==> src/rtl/gray_pkg.sv <==
// Shared definitions for the Gray-code capture path.
//  - gray_state_e : controller FSM encoding (IDLE=0, SETTLE=1, CONVERT=2, PUBLISH=3)
//  - DEFAULT_WIDTH, CLK_HZ, DEBOUNCE_MS and the derived default debounce length.
package gray_pkg;

  typedef enum logic [1:0] {
    ST_IDLE    = 2'd0,
    ST_SETTLE  = 2'd1,
    ST_CONVERT = 2'd2,
    ST_PUBLISH = 2'd3
  } gray_state_e;

  localparam int DEFAULT_WIDTH           = 4;
  localparam int CLK_HZ                  = 100_000_000;
  localparam int DEBOUNCE_MS             = 10;
  localparam int DEFAULT_DEBOUNCE_CYCLES = (CLK_HZ / 1000) * DEBOUNCE_MS;

endpackage

==> src/rtl/gray_sync_debounce.sv <==
// Two-flop synchroniser plus candidate/stability counter.
// Ports:
//  clk, reset  : system clock, synchronous active-high reset
//  sw_gray     : raw asynchronous switch inputs
//  restart     : load cand from sw_sync and clear the counter
//  active      : counting enabled (controller is settling)
//  sw_sync     : synchronised switch word
//  cand        : candidate word being checked for stability
//  stable      : cand has been seen for DEBOUNCE_CYCLES consecutive cycles
module gray_sync_debounce #(
  parameter int WIDTH           = 4,
  parameter int DEBOUNCE_CYCLES = 4
) (
  input  logic             clk,
  input  logic             reset,
  input  logic [WIDTH-1:0] sw_gray,
  input  logic             restart,
  input  logic             active,
  output logic [WIDTH-1:0] sw_sync,
  output logic [WIDTH-1:0] cand,
  output logic             stable
);

  localparam int CW = (DEBOUNCE_CYCLES > 1) ? $clog2(DEBOUNCE_CYCLES) : 1;
  localparam logic [CW-1:0] LAST = CW'(DEBOUNCE_CYCLES - 1);

  logic [WIDTH-1:0] sync1;
  logic [CW-1:0]    cnt;

  // Any change of the synchronised word while active restarts the window,
  // so stable only fires after an uninterrupted run of DEBOUNCE_CYCLES.
  always_ff @(posedge clk) begin
    if (reset) begin
      sync1   <= '0;
      sw_sync <= '0;
      cand    <= '0;
      cnt     <= '0;
    end else begin
      sync1   <= sw_gray;
      sw_sync <= sync1;
      if (restart || (active && (sw_sync != cand))) begin
        cand <= sw_sync;
        cnt  <= '0;
      end else if (active && (cnt != LAST)) begin
        cnt <= cnt + CW'(1);
      end
    end
  end

  assign stable = active && (sw_sync == cand) && (cnt == LAST);

endmodule

==> src/rtl/gray_capture_controller.sv <==
// Gray-code capture controller: synchronises and debounces the switches,
// commits a new stable Gray word, converts it to binary one bit per cycle
// (MSB first) and offers it to the LED / 7-segment consumers.
// Ports:
//  clk, reset    : system clock, synchronous active-high reset
//  sw_gray       : raw asynchronous Gray-coded switches
//  out_bin       : last published binary value (changes only on publish)
//  out_valid     : out_bin holds a new committed value
//  out_ready     : consumer accepts
//  busy          : controller is not idle
//  change_count  : accepted transfers, wraps modulo 2^CNT_W
//  dbg_state     : current FSM state
//
// Handshake: a transfer happens on a rising clk edge where out_valid and
// out_ready are both high. Once raised, out_valid stays high and out_bin stays
// constant until that transfer; out_valid does not depend on out_ready.
module gray_capture_controller
  import gray_pkg::*;
#(
  parameter int WIDTH           = DEFAULT_WIDTH,
  parameter int DEBOUNCE_CYCLES = DEFAULT_DEBOUNCE_CYCLES,
  parameter int CNT_W           = 8
) (
  input  logic             clk,
  input  logic             reset,
  input  logic [WIDTH-1:0] sw_gray,
  output logic [WIDTH-1:0] out_bin,
  output logic             out_valid,
  input  logic             out_ready,
  output logic             busy,
  output logic [CNT_W-1:0] change_count,
  output gray_state_e      dbg_state
);

  localparam int IW = $clog2(WIDTH);
  localparam logic [IW-1:0] IDX_MSB = IW'(WIDTH - 1);

  gray_state_e      state_q, state_d;
  logic [WIDTH-1:0] sw_sync, cand, committed;
  logic             stable, restart, active;
  logic [IW-1:0]    idx;
  logic [WIDTH-1:0] conv, conv_d;
  logic             prev_bit, conv_bit;

  assign restart = (state_q == ST_IDLE) && (sw_sync != committed);
  assign active  = (state_q == ST_SETTLE);

  gray_sync_debounce #(
    .WIDTH           (WIDTH),
    .DEBOUNCE_CYCLES (DEBOUNCE_CYCLES)
  ) u_sync_debounce (
    .clk     (clk),
    .reset   (reset),
    .sw_gray (sw_gray),
    .restart (restart),
    .active  (active),
    .sw_sync (sw_sync),
    .cand    (cand),
    .stable  (stable)
  );

  always_ff @(posedge clk) begin
    if (reset) state_q <= ST_IDLE;
    else       state_q <= state_d;
  end

  always_comb begin
    state_d = state_q;
    case (state_q)
      ST_IDLE:    if (sw_sync != committed) state_d = ST_SETTLE;
      // A run that settles back on the committed word was only a bounce.
      ST_SETTLE:  if (stable) state_d = (cand == committed) ? ST_IDLE : ST_CONVERT;
      ST_CONVERT: if (idx == '0) state_d = ST_PUBLISH;
      ST_PUBLISH: if (out_valid && out_ready) state_d = ST_IDLE;
      default:    state_d = ST_IDLE;
    endcase
  end

  // Serial Gray->binary: b[i] = b[i+1] ^ g[i]; prev_bit carries b[i+1]
  // and starts at 0 so the MSB passes straight through.
  always_comb begin
    conv_bit    = prev_bit ^ committed[idx];
    conv_d      = conv;
    conv_d[idx] = conv_bit;
  end

  always_ff @(posedge clk) begin
    if (reset) begin
      committed    <= '0;
      idx          <= '0;
      conv         <= '0;
      prev_bit     <= 1'b0;
      out_bin      <= '0;
      out_valid    <= 1'b0;
      change_count <= '0;
    end else begin
      case (state_q)
        ST_SETTLE: begin
          if (stable && (cand != committed)) begin
            committed <= cand;
            idx       <= IDX_MSB;
            prev_bit  <= 1'b0;
          end
        end
        ST_CONVERT: begin
          conv     <= conv_d;
          prev_bit <= conv_bit;
          idx      <= idx - IW'(1);
          if (idx == '0) begin
            out_bin   <= conv_d;
            out_valid <= 1'b1;
          end
        end
        ST_PUBLISH: begin
          if (out_valid && out_ready) begin
            out_valid    <= 1'b0;
            change_count <= change_count + CNT_W'(1);
          end
        end
        default: ;
      endcase
    end
  end

  assign busy      = (state_q != ST_IDLE);
  assign dbg_state = state_q;

endmodule
==> config.mk <==
export PLATFORM = ihp-sg13g2
export DESIGN_NAME = gray_capture_controller
export DESIGN_NICKNAME = d
export VERILOG_FILES = /design/src/rtl/gray_pkg.sv /design/src/rtl/gray_sync_debounce.sv /design/src/rtl/gray_capture_controller.sv
export SDC_FILE = /design/constraint.sdc
export NUM_CORES = 1
export LEC_CHECK = 0
export ABC_AREA = 0
export BUFFER_PORTS_ARGS = -buffer_cell sg13g2_buf_2
export CAP_MARGIN = 20
export CORE_ASPECT_RATIO = 0.6
export CORE_MARGIN = 20
export CORE_UTILIZATION = 35
export DETAILED_ROUTE_END_ITERATION = 16
export SYNTH_ARGS = -nofsm -noshare
export SYNTH_HDL_FRONTEND = slang
export SYNTH_SLANG_ARGS = --single-unit
export TNS_END_PERCENT = 1
==> constraint.sdc <==
create_clock -name clk -period 2 [get_ports clk]
set_clock_uncertainty 0.15 [all_clocks]
set_input_delay 0.1 -clock clk [delete_from_list [all_inputs] [get_ports clk]]
set_output_delay 0.1 -clock clk [all_outputs]
set_load 0.05 [all_outputs]
# Yosys cells after proc, flatten, opt, wreduce, memory -nomap -nowiden
# Cells that the tools add are included.
# W data, S select, Z words.
[word_totals]
ff_bits = 58
wordCells = 72
[classes]
n_bitwise = 1
mux = 18
n_eq_ne = 15
add_sub_neg = 3
magnitude_cmp = 2
n_reduce_logical = 21
[op_table]
columns = ["op", "count"]
rows = [
  ["$add A20 B1 Y20 const B", 1],
  ["$eq A20 B20 Y1 const B", 1],
  ["$ne A20 B20 Y1 const B", 1],
  ["$mux W2", 6],
  ["$ne A4 B4 Y1", 3],
  ["$add A8 B1 Y8 const B", 1],
  ["$eq A4 B4 Y1", 2],
  ["$logic_and A1 B1 Y1", 8],
  ["$ne A2 B2 Y1 const B", 4],
  ["$pmux W2 S4", 1],
  ["$reduce_and A2 Y1", 4],
  ["$reduce_bool A2 Y1", 3],
  ["$mux W1", 5],
  ["$bwmux W4", 1],
  ["$eq A2 B2 Y1 const B", 2],
  ["$logic_not A2 Y1", 2],
  ["$pmux W1 S2", 2],
  ["$pmux W2 S2", 1],
  ["$reduce_and A4 Y1", 1],
  ["$lt A2 B3 Y1 const B", 1],
  ["$reduce_and A3 Y1", 1],
  ["$bmux W1 S2", 1],
  ["$demux W1 S2", 1],
  ["$eq A2 B1 Y1 const B", 1],
  ["other kinds (6)", 6],
]

# Depth between registers and ports, before layout
# Gate-level depths: netlist (run 1).
[logic_depth]
word_depth = 6
depth_mapped = 7
ltp_nobuf = 5

# Cells and area by module
# A second synthesis (run 1) with hierarchy kept.
[unflattened]
cells_unflattened = 299
hier_area_um2 = 5250.8
[by_module_without_submodules]
columns = ["mod", "cells_per_inst", "seq_area_each_um2", "n_inst", "area_per_inst_um2"]
rows = [
  ["gray_sync_debounce", 159, 1567.6, 1, 2817.8],
  ["gray_capture_controller", 140, 1224.7, 1, 2433.0],
]

# Worst setup path before layout (run 1)
# Ideal clock, no wire load.
[synth_timing]
path_type = "register to register"
start = "register state_q[0] (netlist: dbg_state[0])"
end = "register committed[0]"
path_buffers = 2
path_stages_with_launch = 8
slack_ns = 0.425
arrival_ns = 1.301
setup_ns = 0.125
path_cell_list = "dfrbpq_1 buf_8 nand2b_2 nor4_2 nand4_1 buf_4 mux2_1 nor2b_1"
[synth_between]
elab_chain_cells = 5
[synth_lines]
columns = ["element", "line_no", "rtl"]
rows = [
  ["start, declared", "gray_capture_controller.sv:38", "gray_state_e state_q, state_d;"],
  ["start signal, assigned", "gray_capture_controller.sv:64", "else state_q <= state_d;"],
  ["$eq A2 B1 Y1 (*)", "gray_capture_controller.sv:46, gray_capture_controller.sv:97", ""],
  ["$logic_and A1 B1 Y1 (2 in series)", "gray_sync_debounce.sv:50", "assign stable = active && (sw_sync == cand) && (cnt == LAST);"],
  ["$logic_and A1 B1 Y1", "gray_capture_controller.sv:99", "if (stable && (cand != committed)) begin"],
  ["$reduce_and A2 Y1 (no line) (*)", "n/a", ""],
  ["end signal, assigned", "gray_capture_controller.sv:100", "committed <= cand;"],
  ["end, declared", "gray_capture_controller.sv:39", "logic [WIDTH-1:0] sw_sync, cand, committed;"],
]
# Mark *: on every way between the ends. The rest lies on a longest branch, timed or not.
# A chain may end at the register's enable or synchronous reset.

# Worst setup path in the final report (run 1)
[layout_timing]
start = "register state_q[0] (netlist: dbg_state[0])"
end = "register u_sync_debounce.cnt[19]"
[layout_between]
elab_chain_cells = 4
[layout_lines]
columns = ["element", "line_no", "rtl"]
rows = [
  ["$eq A2 B1 Y1 / $logic_not A2 Y1 (equally long branches)", "gray_capture_controller.sv:46, gray_capture_controller.sv:45", ""],
  ["$logic_and A1 B1 Y1 (on tied branches)", "gray_sync_debounce.sv:41, gray_capture_controller.sv:45", ""],
  ["$logic_or A1 B1 Y1", "gray_sync_debounce.sv:41", "if (restart || (active && (sw_sync != cand))) begin"],
  ["$reduce_or A2 Y1 (no line)", "n/a", ""],
  ["end signal, assigned", "gray_sync_debounce.sv:45", "cnt <= cnt + CW'(1);"],
  ["end, declared", "gray_sync_debounce.sv:28", "logic [CW-1:0] cnt;"],
]
# Parallel ways exist; a longest one is shown, timed or not.

==> metrics.md, run 1 <==
| Metric | Value |
|---|---|
| Status | finished with violations |
| Failing checks | fanout limit |
| Grt ovf | 0 |
| Fin. Hold Viols | 0 |
| Syn_area_per_cell | 17.7 µm² |
| Final setup fails | 0 |
| Register area share after synthesis | 53.3% |
| Vias | 2,243 |
| Row cnt | 24 |
| CP Class | reg2reg |
| Initial antenna violation count | 0 |
| Ports | 23 |
| Fmax | 633 MHz |
| Syn. warnings | 1 |
| Pwr Total | 3.31 mW |
| Final-stage net count | 412 |
| Critical Path Source Type | flip-flop |
| Cell variety after synth | 35 |
| Pins over their fanout limit | 1 |
| Slew @ Worst Pin | 0.421 ns |
| Initial DRC count | 113 |
| Final WL | 8.48 mm |
| IO buf count | 22 |
| Routed wire length on Metal4 | 92 µm |
| Register bit total from synthesis | 57 |
| Clock Latency Late Sink | 0.29 ns |
| Reg clk slew, reported paths | 0.03 ns |
| Worst EP required | 2.01 ns |
| Place WS | 0.439 ns |
| Setup_tns | 0 ns |
| Number of global-route vias before repair | 2,310 |
| Postcts setup bufs | 0 |
| Die height | 135 µm |
| Die area | 26,700 µm² |
| DP Wirelength | 6.26 mm |
| Wire length on Metal3 | 4.35 mm |
| Tap cells | 0 |
| Layout cell share with drive strength beyond 1 | 11.5% |
| Relative slew slack | 83.2% |
| Slowest cell on the critical path | dfrbpq_1 |
| ANT cells | 0 |
| Fin crit share | 79.0% |
| RSZ-0062 raised after global routing | false |
| Critical-path cell list | buf_1 > nor2b_1 > and3_1 > nand3_1 > or3_1 > a21oi_1 |
| Worst-path fanout max | 6 |
| Synth-to-layout area growth | 28.6% |
| Largest cells by area after synthesis | dfrbpq_1 53%, xor2_1 6.1%, nor2_1 4.7% |
| Worst min-delay path class | reg2reg |
| Starting density of the core | 36.7% |
| Vias/cell | 5.47 |
| Root Buffer | buf_8 |
| Die Width | 198 µm |
| Final ANT Viol Nets | 0 |
| Clk sink count | 57 |
| Mapped Cells | 296 |
| Slew Viols, Final | 0 |
| WL Metal2 | 4.04 mm |
| Worst EP arrival | 1.59 ns |
| Synth Cell Area | 5240 µm² |
| Slowest stage delay, CP | 0.23 ns |
| DR DRC count | 0 |
| Largest net degree at the start of global routing | 17 |
| CP Capture Type | flip-flop |
| Pwr/cell area | 492 nW/µm² |
| Max cap viols | 0 |
| Largest area contributor in the netlist | dfrbpq_1 |
| Worst vdd ir | 3860 µV |
| Ys flop type | dfrbpq_1 |
| WL/cell | 20.7 µm |
| Initial DRT Pass Iterations | 4 |
| Top cell type's share of synthesized area | 53.3% |
| Tot GR Track Use | 4.49% |
| First-pass GRT wire length | 13.4 mm |
| GP Congestion | 0.481 |
| Clk buf depth | 2 |
| Core Box Area | 14,300 µm² |
| CP bufs+invs | 1 |
| CTS tree | built |
| Final Worst Setup Slack | 0.421 ns |
| Max H-tree Level | 4 |
| Post-synth top cells | 57 x dfrbpq_1, 34 x nor2_1, 27 x nand2_1 |
| Fill cells | 823 |
| CP delay by family, top | simple AND/OR/NAND/NOR gates |
| Minimum clock period | 1.58 ns |
| Cell with the most instances after synthesis | dfrbpq_1 |
| CTS Buf Count | 17 |
| LEAKAGE | 513 nW |
layout by cell type (no fill, tap or decap), drive strengths merged, types with 4 or more instances in the layout:
cell and instances:
dfrbpq 57, tiehi 57, buf 57, nor2 34, nand2 28, xor2 22, a21oi 22, nor2b 19
nand3 14, inv 13, xnor2 13, nand2b 11, nand4 10, nor3 10, o21ai 6, dlygate4sd3 6
nor4 5, and2 4, and3 4, mux2 4
per-layer routing:
metal	share of wire (%)	vias up	track usage, %
Metal5	0	-	0
Metal4	1.1	0	0
Metal3	51	23	8.53
Metal2	48	1010	9.49
Metal1	-	1210	-
through the flow:
step	instances	instance area, µm²	utilization (%)	hold WS (ns)
floorplan	352	5640	-	0.0401
global placement	380	5850	41.0	0.0987
detailed placement	380	5850	41.0	0.102
CTS	410	6740	47.2	0.105
global route	410	6740	47.2	0.115
finish	410	6740	47.2	0.107
report_power, final:
part           internal [mW]  switching, mW  total, mW
sequential              1.56        0.00760       1.57
combinational         0.0391         0.0601     0.0992
clock                   1.20          0.440       1.65
total                   2.80          0.508       3.31
cell type report:
| class | count | area [µm²] | area share (%) |
|---|---|---|---|
| repair buffers | 46 | 428 | 6.36 |
| multi-input cells | 220 | 2280 | 33.9 |
| flip-flops and latches | 57 | 2790 | 41.4 |
| inverters | 6 | 32.7 | 0.485 |
| clock inverters | 7 | 38.1 | 0.566 |
| clock buffers | 17 | 749 | 11.1 |
| tie cells | 57 | 414 | 6.14 |
path summary, 6_finish.rpt:
kind | depth (start not counted) | startpoint | slack [ns] | end
worst max-delay path | 6 | dbg_state[0] | 0.42 | u_sync_debounce.cnt[19]
worst min-delay path | 1 | u_sync_debounce.sync1[2] | 0.11 | u_sync_debounce.sw_sync[2]
worst max register to register | 6 | dbg_state[0] | 0.42 | u_sync_debounce.cnt[19]
worst min register to register | 1 | u_sync_debounce.sync1[2] | 0.11 | u_sync_debounce.sw_sync[2]
cells by family (layout without fill, tap and decap cells):
family          after synthesis  count (layout)  synth area share (%)
buf+inv                      18              76                  2.98
simple gates                147             147                  25.7
compound gates               33              33                  6.06
mux                           5               5                  2.11
other cells                   1              57                 0.139
xor+xnor                     35              35                  9.70
flops                        57              57                  53.3
state kept, by name (all words and copies together), names as in the netlist:
signal and cells:
u_sync_debounce.cand 4, conv 3, prev_bit 1, out_bin 4, idx 2, committed 4, u_sync_debounce.sw_sync 4, dbg_state 2
u_sync_debounce.sync1 4, u_sync_debounce.cnt 20, change_count 8, out_valid 1
timing repair:
item	4_1_cts	5_1_grt
gates resized for setup	0	0
hold buffers	6	0
endpoints found under the setup margin	0	0
endpoints found under the hold margin	13	0
Power figures use the tool's default switching activity.
==> run 2: changes to the inputs <==
- ABC_AREA: 0 -> 1
- clock period: 2 -> 1.3 ns (I/O delays scaled with it)
==> run 2 against run 1 <==
Effect of this change:
- the flow finishes with violations (fanout limit, setup timing)
- global-route usage grew 0.53 points
- sequential cell count is the same
- area after synthesis shrank 6.7%
- first-iteration DRC count shrank 44%
- setup slack lost 0.64 ns
- critical path type unchanged
- critical endpoint is now u_sync_debounce.cnt[18]
==> metrics.md, run 2 <==
| Metric | Value |
|---|---|
| Fmax | 659 MHz (+4.1%) |
| Initial antenna violation count | 0 (unchanged) |
| Clk sink count | 57 (unchanged) |
| Pins over their fanout limit | 1 (unchanged) |
| Mapped Cells | 307 (+3.7%) |
| CP Class | reg2reg |
| Cell with the most instances after synthesis | dfrbpq_1 |
| Synth Cell Area | 4890 µm² (-6.7%) |
| Layout cell share with drive strength beyond 1 | 22.3% (+11 points) |
| Clk buf depth | 2 (unchanged) |
| Critical Path Source Type | flip-flop |
| Tot GR Track Use | 5.01% (+0.53 points) |
| Minimum clock period | 1.52 ns (-0.0617 ns) |
| Slew Viols, Final | 0 (unchanged) |
| Max FFs per register | 20 (unchanged) |
| Largest cells by area after synthesis | dfrbpq_1 57%, nor2_1 6.4%, a21oi_1 5.0% |
| Max cap viols | 0 (unchanged) |
| CTS tree | built |
| Worst EP required | 1.32 ns (-0.69 ns) |
| Ys flop type | dfrbpq_1 |
| Register bit total from synthesis | 57 (unchanged) |
| Die Width | 193 µm (-2.7%) |
| Post-synth top cells | 57 x dfrbpq_1, 43 x nor2_1, 40 x inv_1 |
| LEAKAGE | 408 nW (-20%) |
| Number of global-route vias before repair | 2,624 (+14%) |
| Tap cells | 0 (unchanged) |
| CTS Buf Count | 17 (unchanged) |
| Postcts setup bufs | 0 (unchanged) |
| Worst-path fanout max | 4 (-2) |
| Top cell type's share of synthesized area | 57.1% (+3.8 points) |
| Syn. warnings | 1 (unchanged) |
| Max H-tree Level | 4 (unchanged) |
| Commonest non-fill, non-tap cell in the layout | buf_1 |
| Hold Crit Start | u_sync_debounce.sync1[3] |
| CP Launch Point | dbg_state[0] |
| RSZ-0062 raised after global routing | true |
| Biggest regs | u_sync_debounce.cnt (20), change_count (8) |
| WL/cell | 16.9 µm (-18%) |
| Die height | 132 µm (-2.4%) |
| Initial DRC count | 63 (-44%) |
| Final Worst Setup Slack | -0.218 ns (-0.638 ns) |
| Final setup fails | 29 (+29) |
| Largest area contributor in the netlist | dfrbpq_1 |
| Fin crit share | 117% (+38 points) |
| Worst min-delay path class | reg2reg |
| Worst vdd ir | 7000 µV (+81%) |
| Root Buffer | buf_8 |
| Fin. Hold Viols | 0 (unchanged) |
| Biggest register | u_sync_debounce.cnt |
| DR DRC count | 0 (unchanged) |
| Slowest stage delay, CP | 0.21 ns (-0.02 ns) |
| Relative slew slack | 92.6% (+9.4 points) |
| Initial DRT Pass Iterations | 4 (unchanged) |
| ANT cells | 0 (unchanged) |
| Ports | 23 (unchanged) |
| Die area | 25,300 µm² (-5.0%) |
| Fin Hold WS | 0.108 ns (+0.00119 ns) |
| Failing checks | fanout limit, setup timing |
| Slowest cell on the critical path | dfrbpq_2 |
| Vias/cell | 4.71 (-14%) |
| DP Wirelength | 6.57 mm (+4.9%) |
| Grt ovf | 0 (unchanged) |
| CP delay by family, top | simple AND/OR/NAND/NOR gates |
| Syn_area_per_cell | 15.9 µm² (-10%) |
| IO buf count | 22 (unchanged) |
| Fill cells | 743 (-9.7%) |
| First-pass GRT wire length | 14.5 mm (+7.8%) |
| Register area share after synthesis | 57.1% (+3.8 points) |
| Largest net degree at the start of global routing | 17 (unchanged) |
| Final WL | 8.63 mm (+1.9%) |
| GP Congestion | 0.496 (+3.0%) |
| Reg clk slew, reported paths | 0.03 ns (about the same) |
| Most frequent cells in the layout | 85 x buf_1, 57 x tiehi, 46 x dfrbpq_1 |
| Vias | 2,409 (+7.4%) |
| Final ANT Viol Nets | 0 (unchanged) |
| Core Box Area | 13,200 µm² (-7.4%) |
| Setup_tns | -1.96 ns (-1.96 ns) |
| Critical-path cell list | inv_4 > nor2_2 > nand4_1 > nor3_2 > nand4_1 > nor3_2 > buf_2 > nand4_1 > nand2_1 > a21oi_1 |
| CP Capture Type | flip-flop |
| Slew @ Worst Pin | 0.185 ns (-0.236 ns) |
| R2R Path Start | dbg_state[0] |
| Synth-to-layout area growth | 51.0% |
| Clock Latency Late Sink | 0.29 ns (about the same) |
| Pwr/cell area | 829 nW/µm² (+69%) |
| Cell variety after synth | 24 (-31%) |
| Most numerous cell on the critical path | nand4_1 |
| CP bufs+invs | 2 (+1) |
| Starting density of the core | 37.0% (+0.29 points) |
| Final-stage net count | 506 (+23%) |
| Worst EP arrival | 1.54 ns (-0.05 ns) |
| Row cnt | 23 (-4.2%) |
| Status | finished with violations |
run 2: cell count changes after synthesis, sizes merged, moves of 5 or more:
cell / before / now
o21ai: 6 / 20
inv: 6 / 41
nor2b: 19 / 13
nand2: 28 / 33
xor2: 22 / 2
nand2b: 11 / 2
a21oi: 22 / 27
nor2: 34 / 47
nor3: 10 / 28
nand3: 14 / 3
buf: 12 / 5
run 2: final timing paths:
path,endpoint,slack (ns),cells past startpoint
worst max-delay path,u_sync_debounce.cnt[18],-0.22,10
worst min-delay path,u_sync_debounce.sw_sync[3],0.11,1
worst max register to register,u_sync_debounce.cnt[18],-0.22,10
worst min register to register,u_sync_debounce.sw_sync[3],0.11,1
run 2: final cells by class:
class	count	area, µm²	share of cell area (%)
timing repair buffer	122	1070	14.5
multi-input combinational	203	1980	26.8
tie	57	414	5.60
sequential	57	2810	38.1
inverter	41	259	3.51
clock inverter	7	38.1	0.516
clock buffer	25	807	10.9
run 2: kinds of logic after synthesis:
logic type,count (synthesis),share of synthesized area (%)
simple gates,143,24.7
flops,57,57.1
compound gates,48,9.02
buf+inv,46,5.42
xor+xnor,12,3.56
other cells,1,0.148
run 2: per-stage QoR:
| stage | setup WS (ns) | total power [mW] | cell area (µm²) | std cells | utilization [%] |
|---|---|---|---|---|---|
| global placement | -0.261 | 3.41 | 6150 | 470 | 46.5 |
| global route | -0.388 | 6.35 | 7380 | 512 | 55.8 |
| floorplan | -0.314 | 3.12 | 5300 | 363 | - |
| CTS | -0.232 | 6.15 | 7320 | 512 | 55.4 |
| finish | -0.218 | 6.12 | 7380 | 512 | 55.8 |
| detailed placement | -0.279 | 3.43 | 6150 | 470 | 46.5 |
run 2: report_power, final:
part	internal, mW	total, mW	switching, mW
combinational	0.347	0.873	0.526
clock	1.92	2.61	0.691
sequential	2.58	2.64	0.0615
run 2: repair_timing:
item / in CTS / in global routing
pin swaps: 7 / 6
resized for setup: 44 / 17
setup endpoints to repair: 37 / 41
hold buffers: 10 / 0
endpoints found under the hold margin: 26 / 0
run 2: layer usage:
metal   GRT usage, %  vias up  wire length, µm
Metal1             -     1385                -
Metal2          11.5     1001             4520
Metal3          8.80       23             3990
Metal4             0        0              125
Metal5             0        -                0
